File: config.mk
export PLATFORM = asap7
export DESIGN_NAME = tlc_conflict_monitor
export DESIGN_NICKNAME = d
export VERILOG_FILES = /design/src/rtl/tlc_mon_pkg.sv /design/src/rtl/tlc_dir_checker.sv /design/src/rtl/tlc_conflict_monitor.sv
export SDC_FILE = /design/constraint.sdc
export NUM_CORES = 1
export LEC_CHECK = 0
export CORE_MARGIN = 1
export CORE_UTILIZATION = 40
export CORNER = BC
export CTS_BUF_LIST = BUFx8_ASAP7_75t_R BUFx16f_ASAP7_75t_R
export DETAILED_ROUTE_END_ITERATION = 12
export DONT_BUFFER_PORTS = 1
export PLACE_DENSITY = 0.6
export SETUP_SLACK_MARGIN = 40.0
export SLEW_MARGIN = 40
export SYNTH_ARGS = -nofsm -noshare
export SYNTH_HDL_FRONTEND = slang
export SYNTH_SLANG_ARGS = --single-unit
File: constraint.sdc
# times in ps, capacitances in fF
create_clock -name clk -period 268 [get_ports clk]
set_clock_uncertainty 15 [all_clocks]
set_input_delay 53.6 -clock clk [delete_from_list [all_inputs] [get_ports clk]]
set_output_delay 53.6 -clock clk [all_outputs]
set_load 2 [all_outputs]
File: src/rtl/tlc_mon_pkg.sv
// rtl/tlc_mon_pkg.sv - shared types, fault codes and lamp decode for the conflict monitor
package tlc_mon_pkg;

    typedef enum logic [2:0] {
        ASP_OFF,
        ASP_G,
        ASP_Y,
        ASP_R,
        ASP_MULTI
    } aspect_t;

    typedef enum logic {
        MON_NORMAL,
        MON_FLASH
    } mon_state_t;

    localparam logic [2:0] FC_NONE         = 3'd0;
    localparam logic [2:0] FC_CONFLICT     = 3'd1;
    localparam logic [2:0] FC_MULTI        = 3'd2;
    localparam logic [2:0] FC_DARK         = 3'd3;
    localparam logic [2:0] FC_SEQUENCE     = 3'd4;
    localparam logic [2:0] FC_SHORT_YELLOW = 3'd5;

    function automatic aspect_t decode_aspect(input logic g, input logic y, input logic r);
        case ({r, y, g})
            3'b000:  return ASP_OFF;
            3'b001:  return ASP_G;
            3'b010:  return ASP_Y;
            3'b100:  return ASP_R;
            default: return ASP_MULTI;
        endcase
    endfunction

endpackage

File: src/rtl/tlc_dir_checker.sv
// rtl/tlc_dir_checker.sv - per-approach aspect decode, history and dwell/dark checks
module tlc_dir_checker
    import tlc_mon_pkg::*;
#(
    parameter int DARK_LIMIT = 4,
    parameter int MIN_YELLOW = 3
) (
    input  logic       clk,
    input  logic       rst_a,
    input  logic [2:0] green,
    input  logic [2:0] yellow,
    input  logic [2:0] red,
    output logic       flag_multi,
    output logic       flag_dark,
    output logic       flag_sequence,
    output logic       flag_short_yellow
);

    localparam int DW = $clog2(DARK_LIMIT + 1);
    localparam int YW = $clog2(MIN_YELLOW + 1);

    aspect_t        aspect;
    aspect_t        last_q;
    logic [DW-1:0]  dark_q;
    logic [YW-1:0]  yel_q;
    logic           single;
    logic           legal_step;

    assign aspect = decode_aspect(|green, |yellow, |red);
    assign single = (aspect == ASP_G) || (aspect == ASP_Y) || (aspect == ASP_R);

    always_comb begin
        legal_step = 1'b0;
        case (last_q)
            ASP_G:   legal_step = (aspect == ASP_Y);
            ASP_Y:   legal_step = (aspect == ASP_R);
            ASP_R:   legal_step = (aspect == ASP_G);
            default: legal_step = 1'b0;
        endcase
    end

    // History is the last single-lamp aspect, so dark gaps do not erase it.
    assign flag_multi        = (aspect == ASP_MULTI);
    assign flag_dark         = (aspect == ASP_OFF) && (dark_q >= DW'(DARK_LIMIT - 1));
    assign flag_sequence     = single && (aspect != last_q) && !legal_step;
    assign flag_short_yellow = (last_q == ASP_Y) && (aspect == ASP_R) && (yel_q < YW'(MIN_YELLOW));

    always_ff @(posedge clk) begin
        if (rst_a) begin
            last_q <= ASP_R;
            dark_q <= '0;
            yel_q  <= '0;
        end else begin
            if (aspect == ASP_OFF) begin
                if (dark_q != DW'(DARK_LIMIT))
                    dark_q <= dark_q + DW'(1);
            end else begin
                dark_q <= '0;
            end

            if (aspect == ASP_Y) begin
                if (last_q != ASP_Y)
                    yel_q <= YW'(1);
                else if (yel_q < YW'(MIN_YELLOW))
                    yel_q <= yel_q + YW'(1);
            end

            if (single)
                last_q <= aspect;
        end
    end

endmodule

File: src/rtl/tlc_conflict_monitor.sv
// rtl/tlc_conflict_monitor.sv - registered lamp forwarder that latches the first violation and flashes red
module tlc_conflict_monitor
    import tlc_mon_pkg::*;
#(
    parameter int DARK_LIMIT = 4,
    parameter int MIN_YELLOW = 3,
    parameter int FLASH_HALF = 8
) (
    input  logic       clk,
    input  logic       rst_a,
    input  logic [2:0] green_ns,
    input  logic [2:0] yellow_ns,
    input  logic [2:0] red_ns,
    input  logic [2:0] green_ew,
    input  logic [2:0] yellow_ew,
    input  logic [2:0] red_ew,
    output logic [2:0] lamp_ns,
    output logic [2:0] lamp_ew,
    output logic       fault,
    output logic [2:0] fault_code
);

    localparam int FW = $clog2(FLASH_HALF + 1);

    logic ns_multi, ns_dark, ns_seq, ns_short;
    logic ew_multi, ew_dark, ew_seq, ew_short;
    logic conflict;
    logic [2:0] code;
    mon_state_t state_q, state_d;
    logic [FW-1:0] flash_cnt_q;
    logic flash_on_q;
    logic flash_wrap;

    tlc_dir_checker #(.DARK_LIMIT(DARK_LIMIT), .MIN_YELLOW(MIN_YELLOW)) u_ns (
        .clk(clk), .rst_a(rst_a),
        .green(green_ns), .yellow(yellow_ns), .red(red_ns),
        .flag_multi(ns_multi), .flag_dark(ns_dark),
        .flag_sequence(ns_seq), .flag_short_yellow(ns_short)
    );

    tlc_dir_checker #(.DARK_LIMIT(DARK_LIMIT), .MIN_YELLOW(MIN_YELLOW)) u_ew (
        .clk(clk), .rst_a(rst_a),
        .green(green_ew), .yellow(yellow_ew), .red(red_ew),
        .flag_multi(ew_multi), .flag_dark(ew_dark),
        .flag_sequence(ew_seq), .flag_short_yellow(ew_short)
    );

    // Raw lamp bits, so a G/Y approach that is also MULTI still reports as a conflict.
    assign conflict = ((|green_ns) || (|yellow_ns)) && ((|green_ew) || (|yellow_ew));

    always_comb begin
        code = FC_NONE;
        if (conflict)                  code = FC_CONFLICT;
        else if (ns_multi || ew_multi) code = FC_MULTI;
        else if (ns_dark  || ew_dark)  code = FC_DARK;
        else if (ns_seq   || ew_seq)   code = FC_SEQUENCE;
        else if (ns_short || ew_short) code = FC_SHORT_YELLOW;
    end

    always_comb begin
        state_d = state_q;
        if (state_q == MON_NORMAL && code != FC_NONE)
            state_d = MON_FLASH;
    end

    assign flash_wrap = (flash_cnt_q == FW'(FLASH_HALF - 1));

    always_ff @(posedge clk) begin
        if (rst_a) state_q <= MON_NORMAL;
        else       state_q <= state_d;
    end

    always_ff @(posedge clk) begin
        if (rst_a) begin
            lamp_ns     <= 3'b100;
            lamp_ew     <= 3'b100;
            fault       <= 1'b0;
            fault_code  <= FC_NONE;
            flash_cnt_q <= '0;
            flash_on_q  <= 1'b0;
        end else if (state_q == MON_NORMAL) begin
            if (code != FC_NONE) begin
                fault       <= 1'b1;
                fault_code  <= code;
                flash_cnt_q <= '0;
                flash_on_q  <= 1'b1;
                lamp_ns     <= 3'b100;
                lamp_ew     <= 3'b100;
            end else begin
                lamp_ns <= {|red_ns, |yellow_ns, |green_ns};
                lamp_ew <= {|red_ew, |yellow_ew, |green_ew};
            end
        end else begin
            flash_cnt_q <= flash_wrap ? '0 : flash_cnt_q + FW'(1);
            flash_on_q  <= flash_on_q ^ flash_wrap;
            lamp_ns     <= {flash_on_q ^ flash_wrap, 2'b00};
            lamp_ew     <= {flash_on_q ^ flash_wrap, 2'b00};
        end
    end

endmodule

File: asap7_excerpts/config.mk
# Excerpt of asap7/config.mk
# A value set with ?= is a default, which the design's own settings replace.
export DONT_USE_CELLS          = *x1p*_ASAP7* *xp*_ASAP7*
export DONT_USE_CELLS          += SDF* ICG*
export IO_PLACER_H             ?= M4
export IO_PLACER_V             ?= M5
export PLACE_DENSITY ?= 0.60
export MIN_ROUTING_LAYER       ?= M2
export MIN_CLK_ROUTING_LAYER   ?= M4
export MAX_ROUTING_LAYER       ?= M7
File: asap7_excerpts/tech.lef
# Excerpt of asap7/lef/asap7_tech_1x_201209.lef
LAYER M1
  TYPE ROUTING ;
  DIRECTION VERTICAL ;
  PITCH 0.036 ;
  WIDTH 0.018 ;
END M1
LAYER M2
  TYPE ROUTING ;
  DIRECTION HORIZONTAL ;
  WIDTH 0.018 ;
  PITCH 0.045 0.036 ;
END M2
LAYER M3
  TYPE ROUTING ;
  DIRECTION VERTICAL ;
  PITCH 0.036 ;
  WIDTH 0.018 ;
END M3
LAYER M4
  TYPE ROUTING ;
  DIRECTION HORIZONTAL ;
  PITCH 0.048 ;
  WIDTH 0.024 ;
END M4
LAYER M5
  TYPE ROUTING ;
  DIRECTION VERTICAL ;
  PITCH 0.048 ;
  WIDTH 0.024 ;
END M5
LAYER M6
  TYPE ROUTING ;
  DIRECTION HORIZONTAL ;
  PITCH 0.064 ;
  WIDTH 0.032 ;
END M6
LAYER M7
  TYPE ROUTING ;
  DIRECTION VERTICAL ;
  PITCH 0.064 ;
  WIDTH 0.032 ;
  TYPE ROUTING ;
  DIRECTION VERTICAL ;
END M7
# Excerpt of asap7/lef/asap7sc7p5t_28_R_1x_220121a.lef
SITE asap7sc7p5t
  CLASS CORE ;
  SIZE 0.054 BY 0.270 ;
END asap7sc7p5t
File: asap7_excerpts/setRC.tcl
# Excerpt of asap7/setRC.tcl
# kohm/um and fF/um, for estimates until the routed wires are extracted.
set_layer_rc -layer M2 -resistance 4.62311E-02 -capacitance 1.84542E-01
set_layer_rc -layer M3 -resistance 3.63251E-02 -capacitance 1.53955E-01
set_layer_rc -layer M4 -resistance 2.03083E-02 -capacitance 1.89434E-01
set_layer_rc -layer M5 -resistance 1.93005E-02 -capacitance 1.71593E-01
set_layer_rc -layer M6 -resistance 1.18619E-02 -capacitance 1.76146E-01
set_layer_rc -layer M7 -resistance 1.25311E-02 -capacitance 1.47030E-01
set_wire_rc -signal -resistance 3.23151E-02 -capacitance 1.73323E-01
set_wire_rc -clock -resistance 5.13971E-02 -capacitance 1.44549E-01
File: asap7_excerpts/cells.lib
/* Parts of the Liberty data used for synthesis and timing (excerpt, values as in the source).
   Cells: for some kinds of gate, the type with the most total area after synthesis of the first
   run. It also covers part of the worst setup path after layout of the first run. Some of that
   path's arcs have their delay table, with only the index points near the path's slews and loads.
   Where several tables fit an arc's edges, the slowest sets its delay; tables that set no delay on
   this path are left out. All files have the units and conditions of the first. Everything else is
   left out. */
/* asap7/lib/NLDM/asap7sc7p5t_AO_RVT_FF_nldm_211120.lib.gz */
library (asap7sc7p5t_AO_RVT_FF_nldm_211120) {
  delay_model : table_lookup;
  capacitive_load_unit (1,ff);
  leakage_power_unit : "1pW";
  time_unit : "1ps";
  voltage_unit : "1V";
  input_threshold_pct_fall : 50;
  input_threshold_pct_rise : 50;
  nom_temperature : 0;
  nom_voltage : 0.77;
  output_threshold_pct_fall : 50;
  output_threshold_pct_rise : 50;
  slew_lower_threshold_pct_fall : 10;
  slew_lower_threshold_pct_rise : 10;
  slew_upper_threshold_pct_fall : 90;
  slew_upper_threshold_pct_rise : 90;
  operating_conditions (PVT_0P77V_0C) {
    process : 1;
    temperature : 0;
    voltage : 0.77;
  }
  lu_table_template (delay_template_7x7_x1) {
    variable_1 : input_net_transition;
    variable_2 : total_output_net_capacitance;
  }
  cell (AO211x2_ASAP7_75t_R) {
    area : 0.23328;
    pin (Y) {
      direction : output;
      function : "(A1 * A2) + (B) + (C)";
      timing () {
        related_pin : "A2";
        timing_sense : positive_unate;
        timing_type : combinational;
        cell_rise (delay_template_7x7_x1) {
          index_1 ("5, 10, 20");
          index_2 ("1.44, 2.88, 5.76");
          values ( \
            "20.2648, 22.9895, 27.558", \
            "21.2066, 23.9385, 28.5103", \
            "23.1081, 25.8262, 30.3513" \
          );
        }
      }
    }
    pin (A1) {
      direction : input;
      capacitance : 0.99904;
    }
    pin (A2) {
      direction : input;
      capacitance : 0.946684;
    }
    pin (B) {
      direction : input;
      capacitance : 0.903784;
    }
    pin (C) {
      direction : input;
      capacitance : 0.944065;
    }
  }
}
/* asap7/lib/NLDM/asap7sc7p5t_OA_RVT_FF_nldm_211120.lib.gz */
library (asap7sc7p5t_OA_RVT_FF_nldm_211120) {
  lu_table_template (delay_template_7x7_x1) {
    variable_1 : input_net_transition;
    variable_2 : total_output_net_capacitance;
  }
  cell (OA211x2_ASAP7_75t_R) {
    area : 0.11664;
    pin (Y) {
      direction : output;
      function : "(A1 * B * C) + (A2 * B * C)";
      timing () {
        related_pin : "C";
        timing_sense : positive_unate;
        timing_type : combinational;
        when : "(A1 * !A2 * B)";
        cell_rise (delay_template_7x7_x1) {
          index_1 ("5, 10");
          index_2 ("2.88, 5.76, 11.52");
          values ( \
            "23.0649, 27.8431, 36.1717", \
            "23.8461, 28.6242, 36.9499" \
          );
        }
      }
    }
    pin (A1) {
      direction : input;
      capacitance : 0.541166;
    }
    pin (A2) {
      direction : input;
      capacitance : 0.570419;
    }
    pin (B) {
      direction : input;
      capacitance : 0.437017;
    }
    pin (C) {
      direction : input;
      capacitance : 0.447261;
    }
  }
  cell (OA21x2_ASAP7_75t_R) {
    area : 0.10206;
    leakage_power () {
      value : 118.393;
    }
    pin (Y) {
      direction : output;
      function : "(A1 * B) + (A2 * B)";
    }
    pin (A1) {
      direction : input;
      capacitance : 0.618357;
    }
    pin (A2) {
      direction : input;
      capacitance : 0.64849;
    }
    pin (B) {
      direction : input;
      capacitance : 0.636321;
    }
  }
}
/* asap7/lib/NLDM/asap7sc7p5t_SIMPLE_RVT_FF_nldm_211120.lib.gz */
library (asap7sc7p5t_SIMPLE_RVT_FF_nldm_250407) {
  lu_table_template (delay_template_7x7) {
    variable_1 : input_net_transition;
    variable_2 : total_output_net_capacitance;
  }
  cell (AND3x4_ASAP7_75t_R) {
    area : 0.20412;
    pin (Y) {
      direction : output;
      function : "(A * B * C)";
      timing () {
        related_pin : "B";
        timing_sense : positive_unate;
        timing_type : combinational;
        cell_rise (delay_template_7x7) {
          index_1 ("10, 20, 40, 80");
          index_2 ("5.76, 11.52");
          values ( \
            "24.361, 29.2578", \
            "26.4497, 31.3484", \
            "29.7602, 34.7476", \
            "34.2782, 39.3146" \
          );
        }
      }
    }
    pin (A) {
      direction : input;
      capacitance : 1.08526;
    }
    pin (B) {
      direction : input;
      capacitance : 1.04071;
    }
    pin (C) {
      direction : input;
      capacitance : 1.07619;
    }
  }
  cell (AND4x2_ASAP7_75t_R) {
    area : 0.11664;
    pin (Y) {
      direction : output;
      function : "(A * B * C * D)";
      timing () {
        related_pin : "C";
        timing_sense : positive_unate;
        timing_type : combinational;
        cell_rise (delay_template_7x7) {
          index_1 ("20, 40");
          index_2 ("1.44, 2.88");
          values ( \
            "28.2123, 31.4812", \
            "30.7819, 34.1187" \
          );
        }
      }
    }
    pin (A) {
      direction : input;
      capacitance : 0.656848;
    }
    pin (B) {
      direction : input;
      capacitance : 0.613642;
    }
    pin (C) {
      direction : input;
      capacitance : 0.611367;
    }
    pin (D) {
      direction : input;
      capacitance : 0.629098;
    }
  }
  cell (OR3x1_ASAP7_75t_R) {
    area : 0.08748;
    cell_leakage_power : 72.8067;
    leakage_power () {
      value : 72.8067;
    }
    pin (Y) {
      direction : output;
      function : "(A) + (B) + (C)";
    }
    pin (A) {
      direction : input;
      capacitance : 0.653695;
    }
    pin (B) {
      direction : input;
      capacitance : 0.613187;
    }
    pin (C) {
      direction : input;
      capacitance : 0.646268;
    }
  }
  cell (OR4x1_ASAP7_75t_R) {
    area : 0.10206;
    pin (Y) {
      direction : output;
      function : "(A) + (B) + (C) + (D)";
      timing () {
        related_pin : "A";
        timing_sense : positive_unate;
        timing_type : combinational;
        cell_fall (delay_template_7x7) {
          index_1 ("10, 20, 40");
          index_2 ("0.72, 1.44, 2.88");
          values ( \
            "22.7491, 25.6279, 30.3266", \
            "25.4538, 28.3186, 33.0125", \
            "30.3312, 33.297, 38.0753" \
          );
        }
      }
    }
    pin (A) {
      direction : input;
      capacitance : 0.65693;
    }
    pin (B) {
      direction : input;
      capacitance : 0.613645;
    }
    pin (C) {
      direction : input;
      capacitance : 0.612334;
    }
    pin (D) {
      direction : input;
      capacitance : 0.630443;
    }
  }
  cell (XOR2x2_ASAP7_75t_R) {
    area : 0.16038;
    pin (Y) {
      direction : output;
      function : "(A * !B) + (!A * B)";
      timing () {
        related_pin : "A";
        timing_sense : non_unate;
        timing_type : combinational;
        cell_rise (delay_template_7x7) {
          index_1 ("10, 20");
          index_2 ("1.44, 2.88");
          values ( \
            "24.9618, 27.5928", \
            "27.5547, 30.1879" \
          );
        }
      }
    }
    pin (A) {
      direction : input;
      capacitance : 0.995826;
    }
    pin (B) {
      direction : input;
      capacitance : 1.08174;
    }
  }
}
/* asap7/lib/NLDM/asap7sc7p5t_SEQ_RVT_FF_nldm_220123.lib */
library (asap7sc7p5t_SEQ_RVT_FF_nldm_220123) {
  lu_table_template (delay_template_7x7) {
    variable_1 : input_net_transition;
    variable_2 : total_output_net_capacitance;
  }
  cell (DFFHQNx1_ASAP7_75t_R) {
    area : 0.2916;
    leakage_power () {
      value : 150.698;
    }
    pin (QN) {
      direction : output;
      function : "IQN";
      timing () {
        related_pin : "CLK";
        timing_sense : non_unate;
        timing_type : rising_edge;
        cell_fall (delay_template_7x7) {
          index_1 ("10, 20");
          index_2 ("0.72, 1.44");
          values ( \
            "33.746, 37.3171", \
            "36.461, 40.0331" \
          );
        }
      }
    }
    pin (CLK) {
      direction : input;
      capacitance : 0.52201;
    }
    pin (D) {
      direction : input;
      capacitance : 0.62135;
    }
    ff (IQN,IQNN) {
      clocked_on : "CLK";
      next_state : "!D";
    }
  }
}
Yosys cells after proc, flatten, opt, wreduce, memory -nomap -nowiden

Cells that the tools add are included.

Reduce and logical (&&, ||, !) cells: 44
Bitwise gates (word level): 4
Add/sub/neg operators: 5
Muxes and demuxes: 22
Equal/unequal tests: 27
$lt $le $gt $ge: 4

Operator list:

| kind                                                                                 | number |
|---|---|
| 3-bit by 2-bit equality test with 1-bit output (second input constant)               | 10 |
| 3-bit 2-to-1 mux                                                                     | 9 |
| 3-bit case mux with 4 select lines                                                   | 2 |
| 3-bit OR reduction                                                                   | 7 |
| 3-bit by 1-bit equality test with 1-bit output (second input constant)               | 6 |
| 3-bit equality test (second input constant)                                          | 4 |
| 1-bit logical AND                                                                    | 12 |
| 3-bit logical NOT                                                                    | 4 |
| 4-bit 2-to-1 mux                                                                     | 3 |
| 1-bit logical OR                                                                     | 10 |
| 2-bit 2-to-1 mux                                                                     | 4 |
| 3-bit by 1-bit adder with 3-bit output (second input constant)                       | 2 |
| 3-bit by 2-bit greater-or-equal comparator with 1-bit output (second input constant) | 2 |
| 3-bit by 2-bit != test with 1-bit output (second input constant)                     | 2 |
| 3-bit != test                                                                        | 2 |
| 3-bit != test (second input constant)                                                | 2 |
| 1-bit case mux with 3 select lines                                                   | 2 |
| 2-bit AND reduction                                                                  | 3 |
| 2-bit nonzero test                                                                   | 3 |
| 2-bit by 1-bit adder with 2-bit output (second input constant)                       | 2 |
| 4-bit by 1-bit adder with 4-bit output (second input constant)                       | 1 |
| 4-bit by 3-bit equality test with 1-bit output (second input constant)               | 1 |
| 2-bit < comparator (second input constant)                                           | 2 |
| 2-bit OR reduction                                                                   | 2 |
| 5 further kinds                                                                      | 9 |

Logic and storage cells: 121
Bits in registers: 32
Output and inout port bits: 10
Bits of input ports: 20

Depth between registers and ports, before layout

Gate-level depths: netlist of the first run.

Depth after elaboration: 16
Mapped depth: 8
Gate-level depth less buffers: 6

Hierarchy

Synthesis of the first run repeated with hierarchy kept, for this count alone.

Cells, all modules: 196
Area total of the unflattened synthesis: 25.150 µm²

Modules (own cells, without submodules):

| module                  | seq. area each (µm²) | cells an instance | instances | area each (µm²) |
|---|---|---|---|---|
| tlc_conflict_monitor    | 4.374                | 81                | 1         | 10.439 |
| tlc_dir_checker at u_ew | 2.333                | 59                | 1         | 7.407 |
| tlc_dir_checker at u_ns | 2.333                | 56                | 1         | 7.305 |

Worst setup path after synthesis of the first run

OpenSTA, ideal clock, no wires.

Kind: input -> register
Start: input green_ew[2]
End: register lamp_ew[0]
Library setup time: 15.4 ps
Data required time: 237.6 ps
Setup slack: 16.6 ps
Stages: 7
Buffers on the path: 1
Data arrival time: 221.0 ps
Path through: OR4x1 XOR2x2 AO211x2 OA211x2 AND3x2 BUFx6f AND4x2

Cells in the longest elaborated chain, start to end: 15
Elaborated cells between the ends (all ways): 34
Those cells by class: eq/ne: 8; mux: 7; reduce/logical: 19

Ends and longest elaborated chain:

| element                                                                                     | line                                                                          | RTL |
|---|---|---|
| start: declaration                                                                          | tlc_conflict_monitor.sv:14                                                    | `input logic [2:0] green_ew,` |
| 3-bit OR reduction (*)                                                                      | tlc_dir_checker.sv:29, tlc_conflict_monitor.sv:49, tlc_conflict_monitor.sv:91 |  |
| parallel branches: the longest is 14 deep, another holds 3-bit case mux with 4 select lines | n/a                                                                           |  |
| end signal: assignment                                                                      | tlc_conflict_monitor.sv:91                                                    | `lamp_ew <= {\|red_ew, \|yellow_ew, \|green_ew};` |
| end signal: assignment                                                                      | tlc_conflict_monitor.sv:97                                                    | `lamp_ew <= {flash_on_q ^ flash_wrap, 2'b00};` |
| end: declaration                                                                            | tlc_conflict_monitor.sv:18                                                    | `output logic [2:0] lamp_ew,` |

Mark *: on every way between the ends.
A chain may end at the register's enable or synchronous reset.

Worst setup path in the final report of the first run

Start: register u_ew.last_q[1]
End: register lamp_ns[1]

Cells in the longest elaborated chain, start to end: 11
Elaborated cells between the ends (all ways): 19
Those cells by class: eq/ne: 4; mux: 6; reduce/logical: 9

Ends and longest elaborated chain:

| element                                                                        | line                                                   | RTL |
|---|---|---|
| start: declaration                                                             | tlc_dir_checker.sv:23                                  | `aspect_t last_q;` |
| start signal: assignment                                                       | tlc_dir_checker.sv:69                                  | `last_q <= aspect;` |
| 3-bit by 2-bit equality test with 1-bit output (tied with other cells)         | tlc_dir_checker.sv:34                                  | `case (last_q)` |
| 1-bit case mux with 3 select lines / 1-bit logical AND (equally long branches) | tlc_dir_checker.sv:34, tlc_dir_checker.sv:46           |  |
| 1-bit logical NOT / 1-bit logical AND (equally long branches)                  | tlc_dir_checker.sv:45, tlc_dir_checker.sv:46           |  |
| 1-bit logical AND / 1-bit logical OR (equally long branches)                   | tlc_dir_checker.sv:45, tlc_conflict_monitor.sv:57      |  |
| 1-bit logical OR / 3-bit 2-to-1 mux (equally long branches)                    | tlc_conflict_monitor.sv:56, tlc_conflict_monitor.sv:57 |  |
| 3-bit 2-to-1 mux (*)                                                           | tlc_conflict_monitor.sv:56                             | `else if (ns_seq \|\| ew_seq) code = FC_SEQUENCE;` |
| 3-bit 2-to-1 mux (*)                                                           | tlc_conflict_monitor.sv:55                             | `else if (ns_dark \|\| ew_dark) code = FC_DARK;` |
| 3-bit 2-to-1 mux (*)                                                           | tlc_conflict_monitor.sv:54                             | `else if (ns_multi \|\| ew_multi) code = FC_MULTI;` |
| 3-bit 2-to-1 mux (*)                                                           | tlc_conflict_monitor.sv:53                             | `if (conflict) code = FC_CONFLICT;` |
| 3-bit nonzero test (*)                                                         | tlc_conflict_monitor.sv:82                             | `if (code != FC_NONE) begin` |
| 3-bit OR reduction (no source line) (*)                                        | n/a                                                    |  |
| end signal: assignment                                                         | tlc_conflict_monitor.sv:90                             | `lamp_ns <= {\|red_ns, \|yellow_ns, \|green_ns};` |
| end signal: assignment                                                         | tlc_conflict_monitor.sv:96                             | `lamp_ns <= {flash_on_q ^ flash_wrap, 2'b00};` |
| end: declaration                                                               | tlc_conflict_monitor.sv:17                             | `output logic [2:0] lamp_ns,` |

Mark *: on every way between the ends. The rest lies on a longest branch, timed or not.

The excerpt's cells in the synthesized netlist of the first run

Instances and area:

| cell             | number | area (µm²) |
|---|---|---|
| DFFHQNx1         | 31     | 9.040 |
| OA21x2           | 14     | 1.429 |
| OA211x2          | 10     | 1.166 |
| OR3x1            | 13     | 1.137 |
| XOR2x2           | 5      | 0.802 |
| AND4x2           | 4      | 0.467 |
| AO211x2          | 1      | 0.233 |
| OR4x1            | 2      | 0.204 |
| other types (27) | 118    | 11.372 |
| all cells        | 198    | 25.850 |

Cell delays on the worst setup path of the routed design of the first run

Loads are pin plus wire capacitance. Wire resistance can move a delay away from a plain table lookup.

Kind: register -> register
Clock arrival at the launching flip-flop: 36.3 ps

Arc by arc:

| cell     | timing arc | transitions  | wire delay to the input (ps) | slew at the input (ps) | fanout | output load (fF) | arc delay (ps) |
|---|---|---|---|---|---|---|---|
| DFFHQNx1 | CLK to QN  | rise to fall | 0.0                          | 12.1                   | 2      | 1.43             | 37.8 |
| OR4x1    | A to Y     | fall to fall | 0.1                          | 17.2                   | 2      | 2.46             | 30.8 |
| XOR2x2   | A to Y     | fall to rise | 0.1                          | 19.2                   | 1      | 1.16             | 26.8 |
| AO211x2  | A2 to Y    | rise to rise | 0.1                          | 8.4                    | 1      | 0.65             | 19.4 |
| OA211x2  | C to Y     | rise to rise | 0.1                          | 7.7                    | 5      | 5.50             | 27.2 |
| AND3x4   | B to Y     | rise to rise | 1.3                          | 23.3                   | 11     | 10.13            | 30.1 |
| AND4x2   | C to Y     | rise to rise | 1.6                          | 23.6                   | 1      | 0.68             | 26.9 |

Data arrival time: 238.6 ps
Data required time: 280.4 ps
Setup slack: 41.8 ps

==> impl_metrics.ini, run 1 <==
[worst_setup_path]
crit_path_max_incr_delay_ps = 38
setup.worst_path.end_class = register
crit_slowest_cell = DFFHQNx1
cp-start-kind = register
crit_chain = OR4x1 > XOR2x2 > AO211x2 > OA211x2 > AND3x4 > AND4x2
critPathKind = reg2reg
critPathArrivalTime_ps = 239
cp.required_ps = 280
crit_path_start = u_ew.last_q[1]
critPathMaxFanout = 11
regToRegStartpoint = u_ew.last_q[1]

[synth]
ys_warn_count = 1
yosys.area.top_type = DFFHQNx1
yosysUniqueCellTypes = 35
synth.area.top_cells = DFFHQNx1, OA21x2, OA211x2, OR3x1, INVx1
ys_seq_area_frac = 0.350
synth_area_um2 = 25.9
synthTopCellsByCount = DFFHQNx1, INVx1, OA21x2
yosysMostFrequentCell = DFFHQNx1
synthArstFlopShare = 0
ys_ff_latch = 31
yosysTopAreaCellShare = 0.350
ys.flop_type = DFFHQNx1
synthesis.nets = 218
synthCells = 198
syn_area_per_cell_um2 = 0.131

[detailed_routing]
vias_per_cell = 6.91
wl_per_cell_um = 1.80
routed_wl_um = 473
drc_errors = 0
antenna_left = 0
first_iter_violations = 37
vias = 1817
drtPass1Iterations = 4

[cts]
clk_path_buf_depth = 2
cts_buffers = 5
clk_pin_slew_worst_paths_ps = 12
cts.repair.resized = 0
htreeDepth = 2
clkSinkCount = 31
root_buffer = BUFx8
worstSkewPairLatency_ps = 36
cts_tree = done

[sta]
maxSlewViolCount = 0
setup_violations = 0
fmax_ghz = 4.42
hold_viol = 0
rsz0062_at_grt = false
relSlewSlack = 0.749
period_needed_ps = 226
tightestPinTransition_ps = 80.3
period_share = 0.844
setup-tns-final_ps = 0

[power]
p_seq_frac = 0.454
ir_drop_mv = 3.17
internal-power_mw = 0.312
power_leakage_nw = 18.2
swShare = 0.215
combPwrFrac = 0.087
clkPwrFrac = 0.459
switching_power_mw = 0.0854
p_per_area_nw_per_um2 = 13800

[final_layout]
post-route-util = 0.459
syn_to_final_growth_pct = 11.1
drive_gt1_frac = 0.337
nNetsFinal = 224
antenna_cells = 0

[floorplanning]
coreArea_um2 = 62.6
die_x_um = 10.0
die_height_um = 10.0
die_area_um2 = 101
start_util = 0.413
placementRows = 29
io_pins = 30

[worst_hold_path]
min_from = rst_a
hold_path.class = in2reg

[place]
portBuffers = 0
hpwl_um = 351
gp_congestion = 0.528

[outcome]
outcome = complete, no violations

[global_route]
grt_pass1_vias = 1712
grt_max_degree = 16
gr-total-overflow = 0
track_usage = 0.0606
grt_pass1_wl_um = 766

[job]
max_cap_viol_count = 0
==> logic make-up (layout without fill, tap and decap cells) <==
kind of cell	after synthesis	after routing	synth area share
flops	31	31	0.350
compound gates	56	56	0.260
xor+xnor	10	10	0.0620
simple gates	66	66	0.246
buf+inv	35	42	0.0818
==> worst max-delay path, delay by kind of cell, from the launching register on <==
kind / cells / cell delay [ps]
AND/OR/NAND/NOR: 3 / 88
AO/OA/AOI/OAI: 2 / 47
flip-flops: 1 / 38
XOR/XNOR: 1 / 27
==> final cells by class <==
class / count / area (um^2)
inverters: 24 / 1.05
clock inverters: 1 / 0.0437
well taps: 58 / 1.69
multi-input cells: 132 / 14.8
fillers: 302 / 33.9
clock buffers: 7 / 1.22
flip-flops and latches: 31 / 9.04
repair buffers: 10 / 0.860
==> layer usage <==
layer  GRT usage  part of all wire  wire [um]
M2         0.127              0.39        185
M3         0.118              0.48        226
M4        0.0278             0.082         39
M5        0.0243             0.047         22
M6             0                 0          0
M7             0                 0          0
==> power groups by stage <==
stage	logic [mW]	registers (mW)	clock network, mW
finish	0.0345	0.181	0.182
global route	0.0359	0.181	0.188
CTS	0.0346	0.181	0.183
detailed placement	0.0335	0.186	0
global placement	0.0333	0.186	0
floorplan	0.0323	0.186	0
==> flip-flops by register name (all words and copies together), names as in the netlist <==
name and flops:
u_ns.dark_q 3, lamp_ew 3, u_ew.yel_q 2, u_ns.last_q 3, state_q 1, fault_code 3
lamp_ns 3, u_ew.last_q 3, u_ns.yel_q 2, flash_cnt_q 4, u_ew.dark_q 3, flash_on_q 1
==> per-stage QoR <==
step	power, mW	hold slack (ps)	setup WS (ps)	instances	area [um^2]
5_1_grt	0.404	5.09	41.2	263	28.7
2_1_floorplan	0.218	26.1	19.3	198	26.0
6_report	0.397	6.01	41.8	263	28.7
4_1_cts	0.398	5.01	44.5	263	28.7
3_5_place_dp	0.219	29.6	16.7	253	27.3
3_3_place_gp	0.219	27.9	19.0	253	27.3
==> what timing repair did <==
item / 4_1_cts / 5_1_grt
hold endpoints to repair: 3 / 0
setup buffers: 1 / 0
hold buffers: 1 / 0
endpoints found under the setup margin: 7 / 0
==> worst paths after layout <==
kind / cells after the start / endpoint / slack (ps)
max: 6 / lamp_ns[1] / 42
min: 1 / u_ew.last_q[1] / 6
max reg2reg: 6 / lamp_ns[1] / 42
min reg2reg: 1 / fault_code[0] / 30
==> cell usage in the layout (no fill, tap or decap), types with 7 or more instances in the layout <==
master and instances:
AND3x1 10, AO21x1 7, BUFx3 9, BUFx8 7, DFFHQNx1 31, INVx1 25
NAND2x1 7, NOR2x1 11, OA211x2 10, OA21x2 14, OAI21x1 9, OR3x1 13
Power figures use the tool's default switching activity.
==> run 2, diff against run 1 <==
--- a/config.mk
+++ b/config.mk
@@ -5,13 +5,14 @@
 export SDC_FILE = /design/constraint.sdc
 export NUM_CORES = 1
 export LEC_CHECK = 0
+export ABC_AREA = 1
 export CORE_MARGIN = 1
 export CORE_UTILIZATION = 40
 export CORNER = BC
 export CTS_BUF_LIST = BUFx8_ASAP7_75t_R BUFx16f_ASAP7_75t_R
 export DETAILED_ROUTE_END_ITERATION = 12
 export DONT_BUFFER_PORTS = 1
-export PLACE_DENSITY = 0.6
+export PLACE_DENSITY = 0.62
 export SETUP_SLACK_MARGIN = 40.0
 export SLEW_MARGIN = 40
 export SYNTH_ARGS = -nofsm -noshare
==> constraint.sdc (replaced) <==
# times in ps, capacitances in fF
create_clock -name clk -period 200 [get_ports clk]
set_clock_uncertainty 15 [all_clocks]
set_input_delay 40 -clock clk [delete_from_list [all_inputs] [get_ports clk]]
set_output_delay 40 -clock clk [all_outputs]
set_load 2 [all_outputs]
==> run 2 against run 1 <==
Effect of this change:
- the flow now finishes with violations (setup timing)
- sequential power increased by 33%
- critical path depth grew 6
- clock-buffer cell count rose by 1
- critical endpoint is now lamp_ew[2]
==> impl_metrics.ini, run 2 <==
[synth]
ys_seq_area_frac = 0.276
yosysMostFrequentCell = INVx1
synthArstFlopShare = 0
synthTopCellsByCount = INVx1, DFFHQNx1, NAND2x1
ys.flop_type = DFFHQNx1
yosysUniqueCellTypes = 35
synthesis.nets = 277
syn_area_per_cell_um2 = 0.127
synth_area_um2 = 32.7
yosysTopAreaCellShare = 0.276
synth.area.top_cells = DFFHQNx1, NAND2x1, NOR2x1, OAI21x1, NOR2x2
synthCells = 257
ys_ff_latch = 31
ys_warn_count = 1
yosys.area.top_type = DFFHQNx1

[worst_hold_path]
hold_end = fault_code[2]
hold_depth = 2
hold_path.class = in2reg
min_from = rst_a

[worst_setup_path]
rr_worst_depth = 12
critPathMaxFanout = 3
reg2reg_to = lamp_ew[2]
cp-start-kind = register
critPathArrivalTime_ps = 230
regToRegStartpoint = u_ns.last_q[1]
setup.worst_path.end_class = register
regToRegSetupSlack_ps = -18
critPathKind = reg2reg
cp.required_ps = 212

[detailed_routing]
drtPass1Iterations = 2
drc_errors = 0
wl_per_cell_um = 1.36
vias_per_cell = 5.74
vias = 2279
first_iter_violations = 36
antenna_left = 0
routed_wl_um = 541

[place]
placed_cell_area_um2 = 40.0
place_ws_ps = -45.6
portBuffers = 0
hpwl_um = 451
gp_congestion = 0.537

[power]
p_per_area_nw_per_um2 = 14400
internal-power_mw = 0.477
ir_drop_mv = 4.48
switching_power_mw = 0.138
power_leakage_nw = 32.0
combPwrFrac = 0.134
swShare = 0.225
finalPower_mw = 0.615
clkPwrFrac = 0.475
p_seq_frac = 0.390

[final_layout]
final_cell_mix = BUFx3, INVx1, NOR2x1, DFFHQNx1, NAND2x1
final_area_um2 = 42.7
nNetsFinal = 350
antenna_cells = 0
largest-register = flash_cnt_q
drive_gt1_frac = 0.456
layout_commonest_cell = BUFx3
post-route-util = 0.531
syn_to_final_growth_pct = 30.4
largest_reg_flops = 4

[sta]
period_needed_ps = 218
setup_violations = 15
tightestPinTransition_ps = 49.8
worst_slack_ps = -17.7
fmax_ghz = 4.59
maxSlewViolCount = 0
relSlewSlack = 0.844
rsz0062_at_grt = true
hold_viol = 0
period_share = 1.09

[cts]
root_buffer = BUFx8
cts_buffers = 5
worstSkewPairLatency_ps = 36
cts_tree = done
clk_path_buf_depth = 2
clkSinkCount = 31
htreeDepth = 2
clk_pin_slew_worst_paths_ps = 11

[global_route]
grt_pass1_vias = 2271
grt_max_degree = 13
grt_pass1_wl_um = 923
gr-total-overflow = 0
track_usage = 0.0576

[floorplanning]
die_height_um = 11.0
placementRows = 33
coreArea_um2 = 80.4
io_pins = 30
start_util = 0.408
die_area_um2 = 122
die_x_um = 11.0

[outcome]
outcome = complete, but fails checks
violations = setup timing

[job]
max_cap_viol_count = 0
[run 2: cell count changes after synthesis, sizes merged, moves of 4 or more]
cell / delta
NAND3: +11
OA21: -13
AO21: +4
AND3: -4
XNOR2: -5
NOR3: +4
BUF: -7
NOR2: +28
OR3: -14
AOI21: +9
INV: +19
OAI21: +9
NAND2: +30
[run 2: area by class of cell]
class	instances	area (um^2)
fill	425	37.7
timing repair buffer	70	6.40
clock buffer	8	1.55
tap	66	1.92
sequential	31	9.08
inverter	43	2.17
multi-input combinational	179	21.6
[run 2: worst max-delay path: stages (launching register included)]
cell	delay, ps
DFFHQNx2	43
INVx2	10
AND3x4	20
INVx2	7
NOR2x2	9
INVx2	7
AO21x1	17
AND2x4	17
INVx3	7
NOR3x1	11
AOI21x1	21
NOR2x2	12
NAND2x1	10
[run 2: stage by stage]
step	hold WS [ps]	setup TNS (ps)	cells
2_1_floorplan	20.7	-470	257
3_3_place_gp	21.9	-598	380
3_5_place_dp	22.0	-622	380
4_1_cts	5.00	-216	392
5_1_grt	5.33	-322	397
6_report	5.71	-207	397
[run 2: power groups by stage]
stage / combinational, mW / sequential [mW] / clock [mW]
3_3_place_gp: 0.0773 / 0.247 / 0
4_1_cts: 0.0809 / 0.240 / 0.295
5_1_grt: 0.0863 / 0.240 / 0.303
2_1_floorplan: 0.0619 / 0.248 / 0
3_5_place_dp: 0.0776 / 0.247 / 0
6_report: 0.0828 / 0.240 / 0.292
[run 2: timing repair]
item / 4_1_cts / 5_1_grt
gates resized for setup: 7 / 2
setup endpoints to repair: 16 / 15
gates cloned: 0 / 0
pin swaps: 7 / 13
endpoints found under the hold margin: 7 / 0
hold buffers: 1 / 0
setup buffers: 3 / 5
[run 2: logic make-up (layout without fill, tap and decap cells)]
family	Yosys count	count (layout)	synth area share
fa+ha+maj	1	1	0.00401
buf+inv	47	121	0.0726
xor+xnor	8	8	0.0396
compound gates	50	50	0.168
simple gates	120	120	0.439
flops	31	31	0.276
[run 2: worst max-delay path by stage]
| stage | to | from | slack, ps | depth (start not counted) |
|---|---|---|---|---|
| 2_1_floorplan | flash_on_q | red_ew[0] | -36 | 11 |
| 3_3_place_gp | lamp_ns[2] | red_ew[0] | -44 | 10 |
| 3_5_place_dp | lamp_ew[2] | yellow_ew[0] | -46 | 11 |
| 4_1_cts | lamp_ew[2] | u_ns.last_q[1] | -21 | 12 |
| 5_1_grt | lamp_ns[2] | u_ns.last_q[1] | -26 | 12 |
| 6_report | lamp_ew[2] | u_ns.last_q[1] | -18 | 12 |
[run 2: metal layers]
metal | part of all wire | routed length, um | track usage
M3 | 0.49 | 265 | 0.115
M7 | 0 | 0 | 0
M6 | 0 | 0 | 0
M4 | 0.068 | 37 | 0.0191
M5 | 0.052 | 28 | 0.0239
M2 | 0.39 | 209 | 0.123
==> run 3, diff against run 2 <==
--- a/config.mk
+++ b/config.mk
@@ -7,12 +7,12 @@
 export LEC_CHECK = 0
 export ABC_AREA = 1
 export CORE_MARGIN = 1
-export CORE_UTILIZATION = 40
+export CORE_UTILIZATION = 60
 export CORNER = BC
 export CTS_BUF_LIST = BUFx8_ASAP7_75t_R BUFx16f_ASAP7_75t_R
 export DETAILED_ROUTE_END_ITERATION = 12
 export DONT_BUFFER_PORTS = 1
-export PLACE_DENSITY = 0.62
+export PLACE_DENSITY = 0.81
 export SETUP_SLACK_MARGIN = 40.0
 export SLEW_MARGIN = 40
 export SYNTH_ARGS = -nofsm -noshare
==> constraint.sdc (replaced) <==
# times in ps, capacitances in fF
create_clock -name clk -period 240 [get_ports clk]
set_clock_uncertainty 15 [all_clocks]
set_input_delay 48 -clock clk [delete_from_list [all_inputs] [get_ports clk]]
set_output_delay 48 -clock clk [all_outputs]
set_load 2 [all_outputs]
==> run 3 against run 2 <==
Effect of this change:
- the flow now finishes without violations
- first-iteration DRC count fell by 42%
- die area fell by 28%
- largest cell class unchanged
- highest routed layer unchanged
- sequential share of layout area rose by 1.3 points
==> impl_metrics.ini, run 3 (synthesized netlist as in run 2, its figures left out) <==
[detailed_routing]
drc_errors = 0
first_iter_violations = 21
antenna_left = 0
vias = 2204
vias_per_cell = 6.01
drtPass1Iterations = 3
wl_per_cell_um = 1.47
routed_wl_um = 538

[worst_setup_path]
critPathMaxFanout = 3
critPathArrivalTime_ps = 233
cp-start-kind = register
critPathKind = reg2reg
regToRegSetupSlack_ps = 21
setup.worst_path.end_class = register
cp.required_ps = 253

[final_layout]
final_area_um2 = 40.2
antenna_cells = 0
layout_commonest_cell = BUFx3
largest_reg_flops = 4
largest-register = flash_cnt_q
final_cell_mix = BUFx3, INVx1, DFFHQNx1
nNetsFinal = 332
syn_to_final_growth_pct = 22.6
fin_cells = 367
drive_gt1_frac = 0.419

[global_route]
grt_pass1_wl_um = 909
grt_max_degree = 21
grt_pass1_vias = 2185
track_usage = 0.0801
gr-total-overflow = 0

[cts]
worstSkewPairLatency_ps = 36
cts_tree = done
htreeDepth = 2
clk_pin_slew_worst_paths_ps = 11
root_buffer = BUFx8
clk_path_buf_depth = 2
cts_buffers = 5
clkSinkCount = 31

[sta]
fmax_ghz = 4.56
setup_violations = 0
period_needed_ps = 219
hold_viol = 0
relSlewSlack = 0.646
tightestPinTransition_ps = 113
rsz0062_at_grt = true
worst_slack_ps = 20.9
period_share = 0.913
maxSlewViolCount = 0

[outcome]
outcome = complete, no violations

[power]
clkPwrFrac = 0.421
p_per_area_nw_per_um2 = 11400
p_seq_frac = 0.440
power_leakage_nw = 29.0
combPwrFrac = 0.139
finalPower_mw = 0.456
swShare = 0.251
switching_power_mw = 0.115
ir_drop_mv = 3.85
internal-power_mw = 0.341

[floorplanning]
die_x_um = 9.39
io_pins = 30
start_util = 0.612
placementRows = 27
die_area_um2 = 88.1
coreArea_um2 = 53.5
die_height_um = 9.39

[worst_hold_path]
hold_path.class = in2reg

[place]
place_ws_ps = -14.0
placed_cell_area_um2 = 38.1
gp_congestion = 0.534
portBuffers = 0
hpwl_um = 434
dp_cells = 352

[job]
max_cap_viol_count = 0
run 3: changes by cell type in the layout (fill, tap and decap cells not counted), moves of 2 or more:
cell,change
INVx2,+3
BUFx3,-15
DFFHQNx2,-2
NAND2x1,+2
BUFx6f,-3
NAND2x2,-2
DFFHQNx1,+2
run 3: worst max-delay path, stage by stage, from the launching register on:
cell,delay [ps]
DFFHQNx2,44
INVx2,9
AND3x4,22
INVx4,6
NOR2x2,8
INVx2,8
AO21x1,18
AND2x4,17
INVx3,7
NOR3x1,12
AOI21x1,21
NOR2x2,13
NAND2x1,9
run 3: metrics by stage:
step / util / hold WS, ps / TNS (ps)
2_1_floorplan: - / 20.7 / -28.1
5_1_grt: 0.750 / 3.72 / 0
3_5_place_dp: 0.711 / 22.2 / -162
3_3_place_gp: 0.711 / 22.0 / -128
4_1_cts: 0.736 / 3.57 / 0
6_report: 0.750 / 4.18 / 0
run 3: path summary, 6_finish.rpt:
| path | start | endpoint | cells after the start |
|---|---|---|---|
| min | rst_a | flash_on_q | 2 |
| min reg2reg | flash_cnt_q[3] | flash_cnt_q[3] | 1 |
| max | u_ns.last_q[1] | lamp_ew[2] | 12 |
| max reg2reg | u_ns.last_q[1] | lamp_ew[2] | 12 |
run 3: power groups by stage:
stage / sequential [mW] / combinational [mW] / clock [mW]
2_1_floorplan: 0.206 / 0.0513 / 0
3_3_place_gp: 0.207 / 0.0598 / 0
3_5_place_dp: 0.207 / 0.0602 / 0
4_1_cts: 0.201 / 0.0614 / 0.193
5_1_grt: 0.201 / 0.0661 / 0.199
6_report: 0.201 / 0.0634 / 0.192
run 3: timing repair:
item	4_1_cts	5_1_grt
setup endpoints to repair	15	15
gates resized for setup	5	5
setup buffers	0	6
endpoints found under the hold margin	4	0
hold buffers	1	0
pin swaps	7	13
run 3: cell type report:
cell class	instances	area, um^2
Clock buffer	6	1.05
Tap cell	54	1.57
Inverter	43	2.19
Multi-Input combinational cell	179	21.5
Fill cell	270	13.4
Clock inverter	2	0.131
Sequential cell	31	9.05
Timing Repair Buffer	52	4.65
run 3: metal layers:
metal,up-vias,GRT usage,wire length (um)
M7,-,0,0
M6,0,0,0
M5,0,0.0273,28
M4,32,0.0279,34
M3,78,0.174,289
M2,1165,0.157,185
M1,929,-,-
